`src/rtl/fft_pkg.sv`:
```
// rtl/fft_pkg.sv - shared types and default constants for the FFT stage sequencer
//
// Contents:
//   fft_seq_state_t     sequencer state encoding {IDLE, RUN, DRAIN, DONE}
//   FFT_N_DEF           default log2 transform length
//   STAGE_COUNT_BW_DEF  default width of the stage counter
//   PIPE_LAT_DEF        default butterfly/write-back drain gap between stages
//   WD_MARGIN           extra RUN cycles tolerated beyond one stage's butterfly count
//   butterflies()       butterflies per stage for a given FFT_N
package fft_pkg;

  typedef enum logic [1:0] {
    IDLE  = 2'd0,
    RUN   = 2'd1,
    DRAIN = 2'd2,
    DONE  = 2'd3
  } fft_seq_state_t;

  localparam int FFT_N_DEF          = 10;
  localparam int STAGE_COUNT_BW_DEF = 4;
  localparam int PIPE_LAT_DEF       = 4;
  localparam int WD_MARGIN          = 4;

  // Each radix-2 stage processes 2^(fft_n-1) butterflies.
  function automatic int butterflies(input int fft_n);
    return 1 << (fft_n - 1);
  endfunction

endpackage

```
`src/rtl/fft_stage_sequencer_if.sv`:
```
// rtl/fft_stage_sequencer_if.sv - sequencer <-> address generator handshake bundle
//
// Signals:
//   agen_run     run request to the address generator (sequencer drives)
//   agen_done    address generator finished the stage, level (agen drives)
//   stage_count  current FFT stage, 0..FFT_N-1 (sequencer drives)
//   bank_sel     ping-pong read bank; write bank is its inverse (sequencer drives)
// Modports:
//   master  the sequencer side
//   slave   the address generator side
interface fft_stage_sequencer_if #(
  parameter int STAGE_COUNT_BW = 4
);

  logic                      agen_run;
  logic                      agen_done;
  logic [STAGE_COUNT_BW-1:0] stage_count;
  logic                      bank_sel;

  modport master (
    output agen_run,
    output stage_count,
    output bank_sel,
    input  agen_done
  );

  modport slave (
    input  agen_run,
    input  stage_count,
    input  bank_sel,
    output agen_done
  );

endinterface

```
`src/rtl/fft_stage_sequencer.sv`:
```
// rtl/fft_stage_sequencer.sv - walks an in-place radix-2 FFT through its stages
//
// Purpose:
//   On an accepted start, runs the address generator once per stage, leaves a
//   PIPE_LAT-cycle drain gap between stages, flips the ping-pong bank each stage
//   and pulses fft_done after the last stage drains. A watchdog aborts a stage
//   whose agen_done never arrives and latches timeout_err.
//
// Ports:
//   clk          clock
//   reset        synchronous, active-high
//   start        single-cycle request, honoured only in IDLE
//   abort        synchronous return to IDLE from any state (highest priority)
//   busy         high from the cycle after an accepted start through DONE
//   fft_done     one-cycle pulse when the last stage has drained
//   timeout_err  sticky; cleared by reset or an accepted start
//   agen         master side of the address generator handshake
//
// All outputs are registered.
module fft_stage_sequencer
  import fft_pkg::*;
#(
  parameter int FFT_N          = FFT_N_DEF,
  parameter int STAGE_COUNT_BW = STAGE_COUNT_BW_DEF,
  parameter int PIPE_LAT       = PIPE_LAT_DEF
) (
  input  logic                  clk,
  input  logic                  reset,
  input  logic                  start,
  input  logic                  abort,
  output logic                  busy,
  output logic                  fft_done,
  output logic                  timeout_err,
  fft_stage_sequencer_if.master agen
);

  localparam int DRAIN_W  = $clog2(PIPE_LAT + 1);
  localparam int WD_W     = FFT_N + 1;
  localparam int WD_LIMIT = butterflies(FFT_N) + WD_MARGIN;

  localparam logic [STAGE_COUNT_BW-1:0] LAST_STAGE = STAGE_COUNT_BW'(FFT_N - 1);
  localparam logic [DRAIN_W-1:0]        DRAIN_LOAD = DRAIN_W'(PIPE_LAT - 1);
  // The counter holds the number of RUN cycles already completed, so the stage
  // trips at the end of the cycle that brings it to WD_LIMIT.
  localparam logic [WD_W-1:0]           WD_TRIP    = WD_W'(WD_LIMIT - 1);

  fft_seq_state_t            state_q;
  logic                      busy_q;
  logic                      fft_done_q;
  logic                      timeout_err_q;
  logic                      agen_run_q;
  logic                      bank_sel_q;
  logic [STAGE_COUNT_BW-1:0] stage_q;
  logic [STAGE_COUNT_BW-1:0] stage_d;
  logic [DRAIN_W-1:0]        drain_q;
  logic [DRAIN_W-1:0]        drain_d;
  logic [WD_W-1:0]           wd_q;
  logic [WD_W-1:0]           wd_d;

  always_comb begin
    stage_d = stage_q + STAGE_COUNT_BW'(1);
    drain_d = drain_q - DRAIN_W'(1);
    // Saturate so a long stall can never wrap back below the trip point.
    wd_d    = (wd_q == {WD_W{1'b1}}) ? wd_q : wd_q + WD_W'(1);
  end

  always_ff @(posedge clk) begin
    if (reset) begin
      state_q       <= IDLE;
      busy_q        <= 1'b0;
      fft_done_q    <= 1'b0;
      timeout_err_q <= 1'b0;
      agen_run_q    <= 1'b0;
      bank_sel_q    <= 1'b0;
      stage_q       <= '0;
      drain_q       <= '0;
      wd_q          <= '0;
    end else if (abort) begin
      // timeout_err is deliberately left alone: it only clears on a new start.
      state_q    <= IDLE;
      busy_q     <= 1'b0;
      fft_done_q <= 1'b0;
      agen_run_q <= 1'b0;
      bank_sel_q <= 1'b0;
      stage_q    <= '0;
      drain_q    <= '0;
      wd_q       <= '0;
    end else begin
      case (state_q)
        IDLE: begin
          fft_done_q <= 1'b0;
          if (start) begin
            state_q       <= RUN;
            busy_q        <= 1'b1;
            agen_run_q    <= 1'b1;
            timeout_err_q <= 1'b0;
            stage_q       <= '0;
            bank_sel_q    <= 1'b0;
            wd_q          <= '0;
          end
        end

        RUN: begin
          if (agen.agen_done) begin
            // Dropping run here makes it low from the first DRAIN cycle, which
            // also lets the address generator clear its counter for the next stage.
            state_q    <= DRAIN;
            agen_run_q <= 1'b0;
            drain_q    <= DRAIN_LOAD;
          end else if (wd_q == WD_TRIP) begin
            state_q       <= IDLE;
            busy_q        <= 1'b0;
            agen_run_q    <= 1'b0;
            timeout_err_q <= 1'b1;
            stage_q       <= '0;
            bank_sel_q    <= 1'b0;
            wd_q          <= '0;
          end else begin
            wd_q <= wd_d;
          end
        end

        DRAIN: begin
          if (drain_q == '0) begin
            if (stage_q == LAST_STAGE) begin
              state_q    <= DONE;
              fft_done_q <= 1'b1;
            end else begin
              state_q    <= RUN;
              agen_run_q <= 1'b1;
              stage_q    <= stage_d;
              bank_sel_q <= ~bank_sel_q;
              wd_q       <= '0;
            end
          end else begin
            drain_q <= drain_d;
          end
        end

        DONE: begin
          // start is not looked at here; a request in the DONE cycle is dropped.
          state_q    <= IDLE;
          busy_q     <= 1'b0;
          fft_done_q <= 1'b0;
          stage_q    <= '0;
          bank_sel_q <= 1'b0;
        end

        default: begin
          state_q    <= IDLE;
          busy_q     <= 1'b0;
          fft_done_q <= 1'b0;
          agen_run_q <= 1'b0;
          stage_q    <= '0;
          bank_sel_q <= 1'b0;
        end
      endcase
    end
  end

  assign busy             = busy_q;
  assign fft_done         = fft_done_q;
  assign timeout_err      = timeout_err_q;
  assign agen.agen_run    = agen_run_q;
  assign agen.stage_count = stage_q;
  assign agen.bank_sel    = bank_sel_q;

endmodule

```
`src/flat_wrapper.sv`:
```
// flat-port wrapper written by rule: the top's interface ports become plain ports
module fft_stage_sequencer_flat import fft_pkg::*;
#(
  parameter int FFT_N          = FFT_N_DEF,
  parameter int STAGE_COUNT_BW = STAGE_COUNT_BW_DEF,
  parameter int PIPE_LAT       = PIPE_LAT_DEF
)
  (clk, reset, start, abort, busy, fft_done, timeout_err, agen_agen_run, agen_stage_count, agen_bank_sel, agen_agen_done);
  fft_stage_sequencer_if #(.STAGE_COUNT_BW(STAGE_COUNT_BW)) agen_i ();
  input  logic clk;
  input  logic reset;
  input  logic start;
  input  logic abort;
  output logic busy;
  output logic fft_done;
  output logic timeout_err;
  output wire logic [$bits(agen_i.agen_run)-1:0] agen_agen_run;
  output wire logic [$bits(agen_i.stage_count)-1:0] agen_stage_count;
  output wire logic [$bits(agen_i.bank_sel)-1:0] agen_bank_sel;
  input wire logic [$bits(agen_i.agen_done)-1:0] agen_agen_done;
  assign agen_agen_run = agen_i.agen_run;
  assign agen_stage_count = agen_i.stage_count;
  assign agen_bank_sel = agen_i.bank_sel;
  assign agen_i.agen_done = agen_agen_done;
  fft_stage_sequencer #(.FFT_N(FFT_N), .STAGE_COUNT_BW(STAGE_COUNT_BW), .PIPE_LAT(PIPE_LAT)) u_core (.clk(clk), .reset(reset), .start(start), .abort(abort), .busy(busy), .fft_done(fft_done), .timeout_err(timeout_err), .agen(agen_i));
endmodule
```
`config.mk`:
```
export PLATFORM = ihp-sg13g2
export DESIGN_NAME = fft_stage_sequencer_flat
export DESIGN_NICKNAME = d
export VERILOG_FILES = /design/src/rtl/fft_pkg.sv /design/src/rtl/fft_stage_sequencer_if.sv /design/src/rtl/fft_stage_sequencer.sv /design/src/flat_wrapper.sv
export SDC_FILE = /design/constraint.sdc
export NUM_CORES = 1
export LEC_CHECK = 0
export BUFFER_PORTS_ARGS = -buffer_cell sg13g2_buf_2
export CAP_MARGIN = 15
export CORE_ASPECT_RATIO = 1.5
export CORE_MARGIN = 24
export CORE_UTILIZATION = 35
export DETAILED_ROUTE_END_ITERATION = 10
export HOLD_SLACK_MARGIN = 0.05
export MAX_ROUTING_LAYER = Metal4
export PLACE_DENSITY = 0.63
export SLEW_MARGIN = 20
export SYNTH_ARGS = -nofsm -noshare
export SYNTH_HDL_FRONTEND = slang
export SYNTH_SLANG_ARGS = --single-unit
```
`constraint.sdc`:
```
create_clock -name clk -period 1.5 [get_ports clk]
set_input_delay 0.075 -clock clk [delete_from_list [all_inputs] [get_ports clk]]
set_output_delay 0.075 -clock clk [all_outputs]
set_load 0.01 [all_outputs]
```
# --- Word level (Yosys, flattened, before mapping) ---
# Cells that the tools add are included.
classes:
  reduce_logical: 17
  mux: 40
  addsub: 3
  eq_ne: 16
  bitwise: 2
ops:
  columns: ["operator", "count"]
  rows:
  - ["two-way mux 11 bit", 6]
  - ["one-hot mux 11 bit (3 select lines)", 1]
  - ["two-way mux 4 bit", 5]
  - ["one-hot mux 4 bit (4 select lines)", 1]
  - ["AND reduction 5 bit", 3]
  - ["two-way mux 1 bit", 13]
  - ["adder 11 x 1 -> 11 bit, second input constant", 1]
  - ["== test 11 x 10 -> 1 bit, second input constant", 1]
  - ["== test 11 bit, second input constant", 1]
  - ["two-way mux 2 bit", 5]
  - ["!= test 2 bit, second input constant", 5]
  - ["AND reduction 3 bit", 3]
  - ["one-hot mux 2 bit (4 select lines)", 1]
  - ["two-way mux 3 bit", 2]
  - ["!= test 2 x 1 -> 1 bit, second input constant", 3]
  - ["one-hot mux 1 bit (3 select lines)", 2]
  - ["one-hot mux 3 bit (2 select lines)", 1]
  - ["AND reduction 6 bit", 1]
  - ["nonzero test 2 bit", 3]
  - ["nonzero test 3 bit", 2]
  - ["adder 4 x 1 -> 4 bit, second input constant", 1]
  - ["== test 2 bit, second input constant", 2]
  - ["== test 4 bit, second input constant", 1]
  - ["one-hot mux 1 bit (2 select lines)", 2]
  - ["10 further kinds", 12]
word_totals:
  word_cells: 87
  in_bits: 5
  reg_bits: 25
  output_inout_bits: 9

# --- Depth between registers and ports, before layout ---
# Gate-level depths: netlist of run 1.
depth:
  word_depth: 5
  ltp_mapped: 7
  depth_no_buf: 5

# --- Worst setup path after synthesis of run 1 ---
# OpenSTA, ideal clock, no wires.
synth_path:
  path_kind: "register to register"
  from: "register u_core.wd_q[4]"
  to: "register u_core.timeout_err_q (netlist: u_core.timeout_err)"
  path_buffers: 0
  required_ps: 1378
  setup_ps: 122
  t_arrival_ps: 1091
  stages_incl_launch_ff: 6
  synth_period_minus_slack_ps: 1212
  path_slack_ps: 288
  path_cell_list: "dfrbpq_1 -> or4_1 -> nor4_2 -> a21oi_2 -> nor4_2 -> mux2_1"
synth_between:
  elab_chain_cells: 3
synth_rtl:
  columns: ["element", "line_no", "rtl"]
  rows:
  - ["start: declaration", "fft_stage_sequencer.sv:57", "logic [WD_W-1:0] wd_q;"]
  - ["start signal: assignment", "fft_stage_sequencer.sv:119", "wd_q <= wd_d;"]
  - ["== test 11 x 10 -> 1 bit", "fft_stage_sequencer.sv:110", "end else if (wd_q == WD_TRIP) begin"]
  - ["!= test 2 x 1 -> 1 bit (no line)", null, null]
  - ["AND reduction 5 bit (no line)", null, null]
  - ["end signal: assignment", "fft_stage_sequencer.sv:72", "timeout_err_q <= 1'b0;"]
  - ["end signal: assignment", "fft_stage_sequencer.sv:96", "timeout_err_q <= 1'b0;"]
  - ["end signal: assignment", "fft_stage_sequencer.sv:114", "timeout_err_q <= 1'b1;"]
  - ["end: declaration", "fft_stage_sequencer.sv:50", "logic timeout_err_q;"]
# No other way between the ends.
# A chain may end at the register's enable or synchronous reset.

# --- Final worst setup path of run 1 ---
# Ends and elaborated chain as after synthesis.

==> summary.md, run 1 <==
| Metric | Value |
|---|---|
| Outcome | finished clean |
| Relative slew slack | roughly nine tenths |
| Max-fanout violation count | 0 |
| H-tree depth | 2 |
| Via count | between 1k and 1.5k |
| Critical Path Most Common Cell | nor4_2 |
| Post-synth top flop | dfrbpq_1 |
| Buf+Inv Stages, Crit Path | 0 |
| Design area | roughly 0.0031 mm² |
| Ant. Diodes | 0 |
| Fin crit share | 89.0% |
| CTS root buffer | buf_4 |
| Hold Crit Class | in -> reg |
| CTS tree | built |
| Initial antenna violation count | 0 |
| Pwr per Cell Area | approximately 420 mW/mm² |
| Num rows | 27 |
| CP Class | reg -> reg |
| Clk sink count | 25 |
| Flop and latch count out of synthesis | 25 |
| Crit. End Element | flop |
| Leakage power | about 0.27 µW |
| Routability cong. | ~0.6 |
| Sum of negative setup slack | 0 ps |
| Clk slew on worst S/H paths | ~50 ps |
| Overall routing resource usage | around 5.4% |
| Pins Over Slew Limit | 0 |
| Die H | around 160 µm |
| Total Routed Length | around 5 mm |
| Arr. time, crit path | approximately 1400 ps |
| Worst-path fanout max | 8 |
| DP Area | about 0.0030 mm² |
| DRC Markers | 0 |
| Ys Warns | 1 |
| Crit path largest cell delay | ~240 ps |
| Number of global-route vias before repair | 1257 |
| Crit path cell chain | or4_1 > nor4_2 > a21oi_2 > nor4_2 > mux2_1 |
| TritonCTS Buffers | 5 |
| Worst Skew | 3.21 ps |
| Port-buffer cells | 13 |
| Tmin final | 1330 ps |
| Crit-path slowest cell | or4_1 |
| Tap Cells | 0 |
| Wire per inst | between 20 and 25 µm |
| Synthesized area | around 0.0027 mm² |
| Required time worst endpoint | about 1600 ps |
| Clk buf depth | 2 |
| CTS-repair resized insts | 0 |
| Io pins | 14 |
| Post-synthesis cell type count | 31 |
| Synth Instances | 180 |
| # nets final | around 230 |
| Top Family by Delay on Critical Path | simple AND/OR/NAND/NOR gates |
| Critical Path Source Type | flop |
| Global route overflow | 0 |
| Unrepaired setup endpoints after global routing | false |
| TritonRoute pass-1 iters | 4 |
| Setup-failing EPs final | 0 |
| Starting Density | between 30% and 40% |
| Syn_area_per_cell | approximately 15 µm² |
| Initial drt markers | a little under 80 |
| Pin slew with the least headroom to its limit | around 280 ps |
| Largest net degree at the start of global routing | 9 |
| Area grow syn2layout | 13.1% |
| HPWL after DPL | around 3.8 mm |
| Ratio of cells with drive above 1 in the final layout | between 10% and 20% |
| Vias per inst | 5.91 |
| Area of the core | between 0.007 and 0.008 mm² |
| First-pass GRT wire length | about 8 mm |
| Sequential element share of the synthesized area | a little under half |
| # Post-CTS Setup Buffers | 0 |
| Die Area | 0.0186 mm² |
| Chip Width | ~120 µm |
| F_max | about 750 MHz |
| VDD IR max | between 0.002 and 0.0025 V |
| Routed Antenna Nets | 0 |
| Final Hold Fails | 0 |
| Hold buffers post-CTS | 0 |
| Fill count | 493 |
| Latest clock arrival within the worst-skew pair | about 200 ps |
| # Max-Cap Violations | 0 |
==> cell type report <==
cell class                 instances  area [µm²]  share of cell area (%)
timing repair buffer              22         185                    6.05
inverter                          10        54.4                    1.78
clock inverter                     3        16.3                   0.533
multi-input combinational        137        1330                    43.3
sequential                        25        1220                    40.0
tie                               25         181                    5.93
clock buffer                       5        72.6                    2.37
==> metrics by stage <==
stage	total power, µW	utilization [%]	std cells	hold slack (ps)	setup slack, ps
floorplan	995	-	204	210	288
global placement	1020	40.7	219	297	196
detailed placement	1020	40.7	219	295	176
CTS	1310	41.9	227	97.1	163
global route	1340	41.9	227	108	49.8
finish	1290	41.9	227	105	165
==> layout by cell type, fill, tap and decap left out <==
| cell | instances |
|---|---|
| and3_1 | 3 |
| inv_1 | 13 |
| nand3b_1 | 3 |
| nor4_2 | 3 |
| nor3_1 | 7 |
| a221oi_1 | 3 |
| or2_2 | 1 |
| or2_1 | 2 |
| nor4_1 | 1 |
| buf_2 | 14 |
| nand2_1 | 13 |
| and2_1 | 2 |
| nand4_1 | 5 |
| nor2_1 | 21 |
| dfrbpq_1 | 25 |
| nor2b_1 | 7 |
| a21oi_1 | 18 |
| a22oi_1 | 1 |
| nor2b_2 | 1 |
| mux2_1 | 1 |
| buf_1 | 8 |
| nand3_1 | 8 |
| tiehi | 25 |
| a21o_1 | 2 |
| o21ai_1 | 23 |
| a21oi_2 | 1 |
| or4_1 | 4 |
| buf_4 | 5 |
| nand2b_1 | 5 |
| or3_1 | 2 |
==> power by group <==
part           switching, µW  internal [µW]  total (µW)
Combinational           61.3           30.1        91.4
Clock                    157            130         287
Sequential              6.02            908         914
==> cells in the mapped netlist (2+ instances only) <==
master / count / area, µm²
a21o_1: 2 / 25.4
a21oi_1: 18 / 163
a221oi_1: 3 / 43.5
and2_1: 2 / 18.1
and3_1: 3 / 38.1
buf_1: 3 / 21.8
buf_8: 2 / 47.2
dfrbpq_1: 25 / 1220
inv_1: 10 / 54.4
nand2_1: 13 / 94.3
nand2b_1: 5 / 45.4
nand3_1: 8 / 72.6
nand3b_1: 3 / 38.1
nand4_1: 5 / 54.4
nor2_1: 21 / 152
nor2b_1: 7 / 63.5
nor3_1: 7 / 63.5
nor4_2: 3 / 65.3
o21ai_1: 23 / 209
or2_1: 2 / 18.1
or3_1: 2 / 25.4
or4_1: 4 / 58.1
==> cells by family after synthesis <==
kind of cell	synth area share (%)
AO/OA/AOI/OAI	17.2
multiplexers	0.671
AND/OR/NAND/NOR	31.1
flip-flops	45.3
other	0.268
buffers and inverters	5.43
==> sequential cells by signal, indices dropped and copies added (netlist names) <==
signal and count:
u_core.wd_q 11, u_core.agen.stage_count 4, u_core.drain_q 3, u_core.state_q 2, u_core.agen.agen_run 1, u_core.agen.bank_sel 1
u_core.busy 1, u_core.fft_done 1, u_core.timeout_err 1
==> worst register-to-register path, delay by kind of cell, from the launching register on <==
family             cells  stage delay [ps]
DFF                    1              220
and+or+nand+nor        3              610
AOI/OAI and AO/OA      1              210
muxes                  1              190
==> final timing paths <==
| kind | startpoint | to | slack (ps) | cells past startpoint |
|---|---|---|---|---|
| worst max-delay path | u_core.wd_q[4] | u_core.timeout_err | 170 | 5 |
| worst min-delay path | abort | u_core.busy | 100 | 4 |
| worst max register to register | u_core.wd_q[4] | u_core.timeout_err | 170 | 5 |
| worst min register to register | u_core.drain_q[2] | u_core.drain_q[2] | 300 | 1 |
==> per-layer routing <==
metal	up-vias	track usage [%]	wire [µm]
Metal3	32	5.45	1930
Metal2	586	10.7	2930
Metal4	0	0	126
Metal1	724	-	-
Metal5	-	-	0
(Power assumes the default switching activity.)
==> inputs of run 2 (changes only) <==
--- a/config.mk
+++ b/config.mk
@@ -14,6 +14,7 @@
 export HOLD_SLACK_MARGIN = 0.05
 export MAX_ROUTING_LAYER = Metal4
 export PLACE_DENSITY = 0.63
+export REMOVE_ABC_BUFFERS = 1
 export SLEW_MARGIN = 20
 export SYNTH_ARGS = -nofsm -noshare
 export SYNTH_HDL_FRONTEND = slang
==> run 2 against run 1 <==
Net effect: worst hold slack better by 4.8 ps; register-to-register slack got worse by 20 ps; global-route usage down 0.092 points; core utilization is 0.12 points lower; sequential power about the same; non-clock buffer count down 1; worst setup slack got worse by 19 ps; largest power group unchanged.
==> summary.md, run 2 (synthesis results as in run 1) <==
| Metric | Value |
|---|---|
| Total Routed Length | 4.90 mm (was 4.99 mm) |
| Hold Crit Class | in -> reg (unchanged) |
| Worst-path fanout max | 8 (unchanged) |
| Worst Skew | 5.96 ps (was 3.21 ps) |
| Largest register FFs | 11 (unchanged) |
| Number of global-route vias before repair | 1346 (was 1257) |
| Required time worst endpoint | 1580 ps (was 1590 ps) |
| Ratio of cells with drive above 1 in the final layout | 10.6% (was 11.0%) |
| # Post-CTS Setup Buffers | 0 (unchanged) |
| Ant. Diodes | 0 (unchanged) |
| Starting Density | 37.1% (unchanged) |
| HPWL after DPL | 3.81 mm (about the same) |
| Pin slew with the least headroom to its limit | 297 ps (was 283 ps) |
| Crit path capture | u_core.timeout_err (unchanged) |
| Sum of negative setup slack | 0 ps (unchanged) |
| Unrepaired setup endpoints after global routing | false (unchanged) |
| Hold buffers post-CTS | 0 (unchanged) |
| R2R Path Start | u_core.wd_q[4] (unchanged) |
| TritonCTS Buffers | 5 (unchanged) |
| Crit path cell chain | or4_1 > nor4_2 > a21oi_2 > nor4_2 > mux2_1 (unchanged) |
| Clk slew on worst S/H paths | 50 ps (about the same) |
| Leakage power | 0.271 µW (was 0.268 µW) |
| Io pins | 14 (unchanged) |
| Reg2Reg Capture Point | u_core.timeout_err (unchanged) |
| Max-fanout violation count | 0 (unchanged) |
| CTS tree | built (unchanged) |
| Via count | 1319 (was 1342) |
| Outcome | finished clean (unchanged) |
| Pwr per Cell Area | 421 mW/mm² (was 422 mW/mm²) |
| DRC Markers | 0 (unchanged) |
| Arr. time, crit path | 1440 ps (was 1420 ps) |
| Critical path launch point | u_core.wd_q[4] (unchanged) |
| Overall power | 1290 µW (about the same) |
| Crit path largest cell delay | 240 ps (about the same) |
| Num rows | 27 (unchanged) |
| H-tree depth | 2 (unchanged) |
| Vias per inst | 5.84 (was 5.91) |
| CTS-repair resized insts | 0 (unchanged) |
| CTS root buffer | buf_4 (unchanged) |
| FF-to-FF setup slack | 150 ps (was 170 ps) |
| Die Area | 0.0186 mm² (unchanged) |
| Crit-path slowest cell | or4_1 (unchanged) |
| Crit. End Element | flop (unchanged) |
| Clk buf depth | 2 (unchanged) |
| Tmin final | 1350 ps (was 1330 ps) |
| Initial drt markers | 65 (was 77) |
| Tap Cells | 0 (unchanged) |
| # nets final | 230 (was 231) |
| First-pass GRT wire length | 8.09 mm (was 8.02 mm) |
| Fin crit share | 90.3% (was 89.0%) |
| TritonRoute pass-1 iters | 4 (unchanged) |
| Reg2reg path depth | 5 (unchanged) |
| Largest Register | u_core.wd_q (unchanged) |
| Global route overflow | 0 (unchanged) |
| Setup-failing EPs final | 0 (unchanged) |
| Wire per inst | 21.7 µm (was 22.0 µm) |
| Critical Path Most Common Cell | nor4_2 (unchanged) |
| # Max-Cap Violations | 0 (unchanged) |
| Most frequent cells in the layout | 25 x dfrbpq_1, 25 x tiehi, 23 x o21ai_1 (unchanged) |
| Routed Antenna Nets | 0 (unchanged) |
| VDD IR max | 0.00412 V (was 0.00219 V) |
| Latest clock arrival within the worst-skew pair | 200 ps (about the same) |
| Critical Path Source Type | flop (unchanged) |
| Initial antenna violation count | 0 (unchanged) |
| Die H | 156 µm (unchanged) |
| Final Util | 41.8% (was 41.9%) |
| Largest net degree at the start of global routing | 9 (unchanged) |
| Clk sink count | 25 (unchanged) |
| F_max | 738 MHz (was 749 MHz) |
| Pins Over Slew Limit | 0 (unchanged) |
| Routability cong. | 0.576 (was 0.597) |
| Chip Width | 120 µm (unchanged) |
| Area grow syn2layout | 12.8% (was 13.1%) |
| Final Hold Fails | 0 (unchanged) |
| CP Class | reg -> reg (unchanged) |
| Relative slew slack | 88.1% (was 88.7%) |
| Port-buffer cells | 13 (unchanged) |
| Area of the core | 0.00730 mm² (unchanged) |
| Overall routing resource usage | 5.31% (was 5.40%) |
run 2: cell count changes in the layout (fill, tap and decap cells not counted), sizes merged:
cell,previous run,this run
buf,27,26
run 2: report_power, final:
| group | internal (µW) | total, µW | switching, µW |
|---|---|---|---|
| Sequential | 908 | 914 | 6.15 |
| Clock | 129 | 280 | 150 |
| Combinational | 29.5 | 91.1 | 61.6 |
run 2: worst max-delay path, delay by kind of cell (launching register included):
kind            cells  cell delay (ps)
compound gates      1              210
mux                 1              190
flops               1              230
simple gates        3              610
run 2: area by class of cell:
class,count,area [µm²]
Fill cell,472,4250
Multi-Input combinational cell,137,1330
Sequential cell,25,1220
Tie cell,25,181
Timing Repair Buffer,21,176
Clock buffer,5,72.6
Inverter,10,54.4
Clock inverter,3,16.3
run 2: stage by stage:
step | instances | hold slack [ps] | worst slack (ps) | cell area [µm²]
6_report | 226 | 110 | 146 | 3050
5_1_grt | 226 | 103 | 53.5 | 3050
4_1_cts | 226 | 102 | 154 | 3050
3_5_place_dp | 218 | 296 | 170 | 2960
3_3_place_gp | 218 | 299 | 186 | 2960
2_1_floorplan | 197 | 212 | 288 | 2790
run 2: layer usage:
layer   GRT usage, %  up-vias  wire [µm]
Metal3          5.39       27       1870
Metal4        0.0759        0        158
Metal2          10.4      571       2860
Metal5             -        -          0
Metal1             -      721          -
run 2: worst min path at each step:
stage	start	endpoint	slack (ps)	depth (start not counted)
detailed placement	u_core.drain_q[2]	u_core.drain_q[2]	300	1
CTS	start	u_core.state_q[1]	100	3
global route	start	u_core.state_q[1]	100	3
floorplan	agen_agen_done	u_core.state_q[1]	210	2
global placement	u_core.drain_q[2]	u_core.drain_q[2]	300	1
finish	abort	u_core.busy	110	4
==> inputs of run 3 (changes only) <==
--- a/config.mk
+++ b/config.mk
@@ -10,6 +10,7 @@
 export CORE_ASPECT_RATIO = 1.5
 export CORE_MARGIN = 24
 export CORE_UTILIZATION = 35
+export CTS_BUF_LIST = sg13g2_buf_2
 export DETAILED_ROUTE_END_ITERATION = 10
 export HOLD_SLACK_MARGIN = 0.05
 export MAX_ROUTING_LAYER = Metal4
==> run 3 against run 2 <==
Net effect: clock power fell by 22%; sequential power fell by 0.8%; final cell count did not move; design area fell by 0.89%; critical path depth did not move; critical path type unchanged; largest cell class unchanged.
==> summary.md, run 3 (synthesis results as in run 1) <==
| Metric | Value |
|---|---|
| WL Metal2 | 2.80 mm (was 2.86 mm) |
| Pwr per Cell Area | 402 mW/mm² (was 421 mW/mm²) |
| Routability cong. | 0.576 (unchanged) |
| Clk sink count | 25 (unchanged) |
| Metal4 GRT Util | 0.278% (was 0.0759%) |
| Die Area | 0.0186 mm² (unchanged) |
| Final Hold Fails | 0 (unchanged) |
| Overall routing resource usage | 5.36% (was 5.31%) |
| Pins Over Slew Limit | 0 (unchanged) |
| Most frequent cells in the layout | 25 x dfrbpq_1, 25 x tiehi, 23 x o21ai_1 (unchanged) |
| Hold Crit Class | in -> reg (unchanged) |
| CTS root buffer | buf_2 (was buf_4) |
| Latest clock arrival within the worst-skew pair | 210 ps (was 200 ps) |
| Area of the core | 0.00730 mm² (unchanged) |
| Leakage power | 0.272 µW (was 0.271 µW) |
| Required time worst endpoint | 1600 ps (was 1580 ps) |
| Stages on worst setup path | 5 (unchanged) |
| Critical Path Most Common Cell | nor4_2 (unchanged) |
| NetSw | 212 µW (was 218 µW) |
| Fill count | 474 (was 472) |
| Clock Power Share | 18.0% (was 21.8%) |
| WHS Path Cells | 4 (unchanged) |
| Fin crit share | 90.4% (was 90.3%) |
| F_max | 737 MHz (was 738 MHz) |
| Clk buf depth | 2 (unchanged) |
| Arr. time, crit path | 1460 ps (was 1440 ps) |
| Buf+Inv Stages, Crit Path | 0 (unchanged) |
| Top Family by Delay on Critical Path | simple AND/OR/NAND/NOR gates (unchanged) |
| Wire per inst | 21.7 µm (about the same) |
| Vias per inst | 5.88 (was 5.84) |
| Worst-path fanout max | 8 (unchanged) |
| HPWL after DPL | 3.81 mm (unchanged) |
| Crit-path slowest cell | dfrbpq_1 (was or4_1) |
| Initial antenna violation count | 0 (unchanged) |
| Starting Density | 37.1% (unchanged) |
| CTS tree | built (unchanged) |
| Pin slew with the least headroom to its limit | 316 ps (was 297 ps) |
| # Max-Cap Violations | 0 (unchanged) |
| Outcome | finished clean (unchanged) |
| Tap Cells | 0 (unchanged) |
| Largest Register | u_core.wd_q (unchanged) |
| Crit path cell chain | or4_1 > nor4_2 > a21oi_2 > nor4_2 > mux2_1 (unchanged) |
| DRC Markers | 0 (unchanged) |
| Number of global-route vias before repair | 1368 (was 1346) |
| TritonRoute pass-1 iters | 4 (unchanged) |
| Comb pwr share | 7.4% (was 7.1%) |
| Largest net degree at the start of global routing | 9 (unchanged) |
| Routed Antenna Nets | 0 (unchanged) |
| Global route overflow | 0 (unchanged) |
| Crit path largest cell delay | 240 ps (about the same) |
| TritonCTS Buffers | 5 (unchanged) |
| # nets final | 230 (unchanged) |
| Port-buffer cells | 13 (unchanged) |
| Relative slew slack | 87.4% (was 88.1%) |
| # Post-CTS Setup Buffers | 0 (unchanged) |
| Setup-failing EPs final | 0 (unchanged) |
| Largest register FFs | 11 (unchanged) |
| Critical Path Source Type | flop (unchanged) |
| Metal4 WL | 198 µm (was 158 µm) |
| Ratio of cells with drive above 1 in the final layout | 10.6% (unchanged) |
| Worst Skew | 9.39 ps (was 5.96 ps) |
| Sw Share | 17.5% (was 17.0%) |
| Ant. Diodes | 0 (unchanged) |
| Sum of negative setup slack | 0 ps (unchanged) |
| VDD IR max | 0.00220 V (was 0.00412 V) |
| Metal2 usage | 10.3% (was 10.4%) |
| CTS-repair resized insts | 0 (unchanged) |
| Area grow syn2layout | 11.8% (was 12.8%) |
| Internal | 1000 µW (was 1070 µW) |
| Via count | 1330 (was 1319) |
| Metal3 Use GR | 5.45% (was 5.39%) |
| Reg power frac | 74.6% (was 71.1%) |
| Most used routing layer | Metal2 (unchanged) |
| First-pass GRT wire length | 8.12 mm (was 8.09 mm) |
| CP Class | reg -> reg (unchanged) |
| Hold buffers post-CTS | 0 (unchanged) |
| Total Routed Length | 4.90 mm (about the same) |
| Reg2reg path depth | 5 (unchanged) |
| Initial drt markers | 55 (was 65) |
| Tmin final | 1360 ps (was 1350 ps) |
| H-tree depth | 2 (unchanged) |
| Die H | 156 µm (unchanged) |
| Unrepaired setup endpoints after global routing | false (unchanged) |
| Num rows | 27 (unchanged) |
| FF-to-FF setup slack | 140 ps (was 150 ps) |
| Clk slew on worst S/H paths | 80 ps (was 50 ps) |
| Crit. End Element | flop (unchanged) |
| Chip Width | 120 µm (unchanged) |
| Fin Hold WS | 89.6 ps (was 110 ps) |
| Io pins | 14 (unchanged) |
| Max-fanout violation count | 0 (unchanged) |
| Metal3 wire length | 1.89 mm (was 1.87 mm) |
## run 3: changes by cell type in the layout (fill, tap and decap cells not counted)
cell and change:
buf_2 +5, buf_4 -5
## run 3: final cells by class
| class | count | area, µm² | area share (%) |
|---|---|---|---|
| clock buffer | 5 | 45.4 | 1.50 |
| timing repair buffer | 21 | 176 | 5.82 |
| tie | 25 | 181 | 6.00 |
| multi-input combinational | 137 | 1330 | 43.9 |
| inverter | 10 | 54.4 | 1.80 |
| sequential | 25 | 1220 | 40.5 |
| clock inverter | 3 | 16.3 | 0.540 |
## run 3: routing by layer
layer,vias up,share of wire (%)
Metal1,723,-
Metal2,572,57
Metal3,35,39
Metal4,0,4.0
Metal5,-,0
## run 3: final timing paths
check	start	end
worst max-delay path	u_core.wd_q[4]	u_core.timeout_err
worst min-delay path	abort	u_core.busy
worst min register to register	u_core.drain_q[2]	u_core.drain_q[2]
worst max register to register	u_core.wd_q[4]	u_core.timeout_err
## run 3: through the flow
| stage | std cells | power, µW | cell area, µm² | util [%] | setup WS (ps) |
|---|---|---|---|---|---|
| after floorplan | 197 | 984 | 2790 | - | 288 |
| after global placement | 218 | 1020 | 2960 | 40.6 | 186 |
| after detailed placement | 218 | 1020 | 2960 | 40.6 | 170 |
| after CTS | 226 | 1230 | 3020 | 41.4 | 144 |
| after global routing | 226 | 1270 | 3020 | 41.4 | 43.0 |
| final | 226 | 1220 | 3020 | 41.4 | 144 |
## run 3: power by group through the flow
stage               registers [µW]  logic (µW)  clock network (µW)
floorplan                      926        57.4                   0
CTS                            905        91.0                 233
global placement               927        90.8                   0
finish                         907        90.4                 219
detailed placement             927        90.4                   0
global route                   903         103                 260
## run 3: worst register-to-register path, stage delays in order, from the launching register on
cell      delay, ps
dfrbpq_1        240
or4_1           240
nor4_2          230
a21oi_2         210
nor4_2          140
mux2_1          190
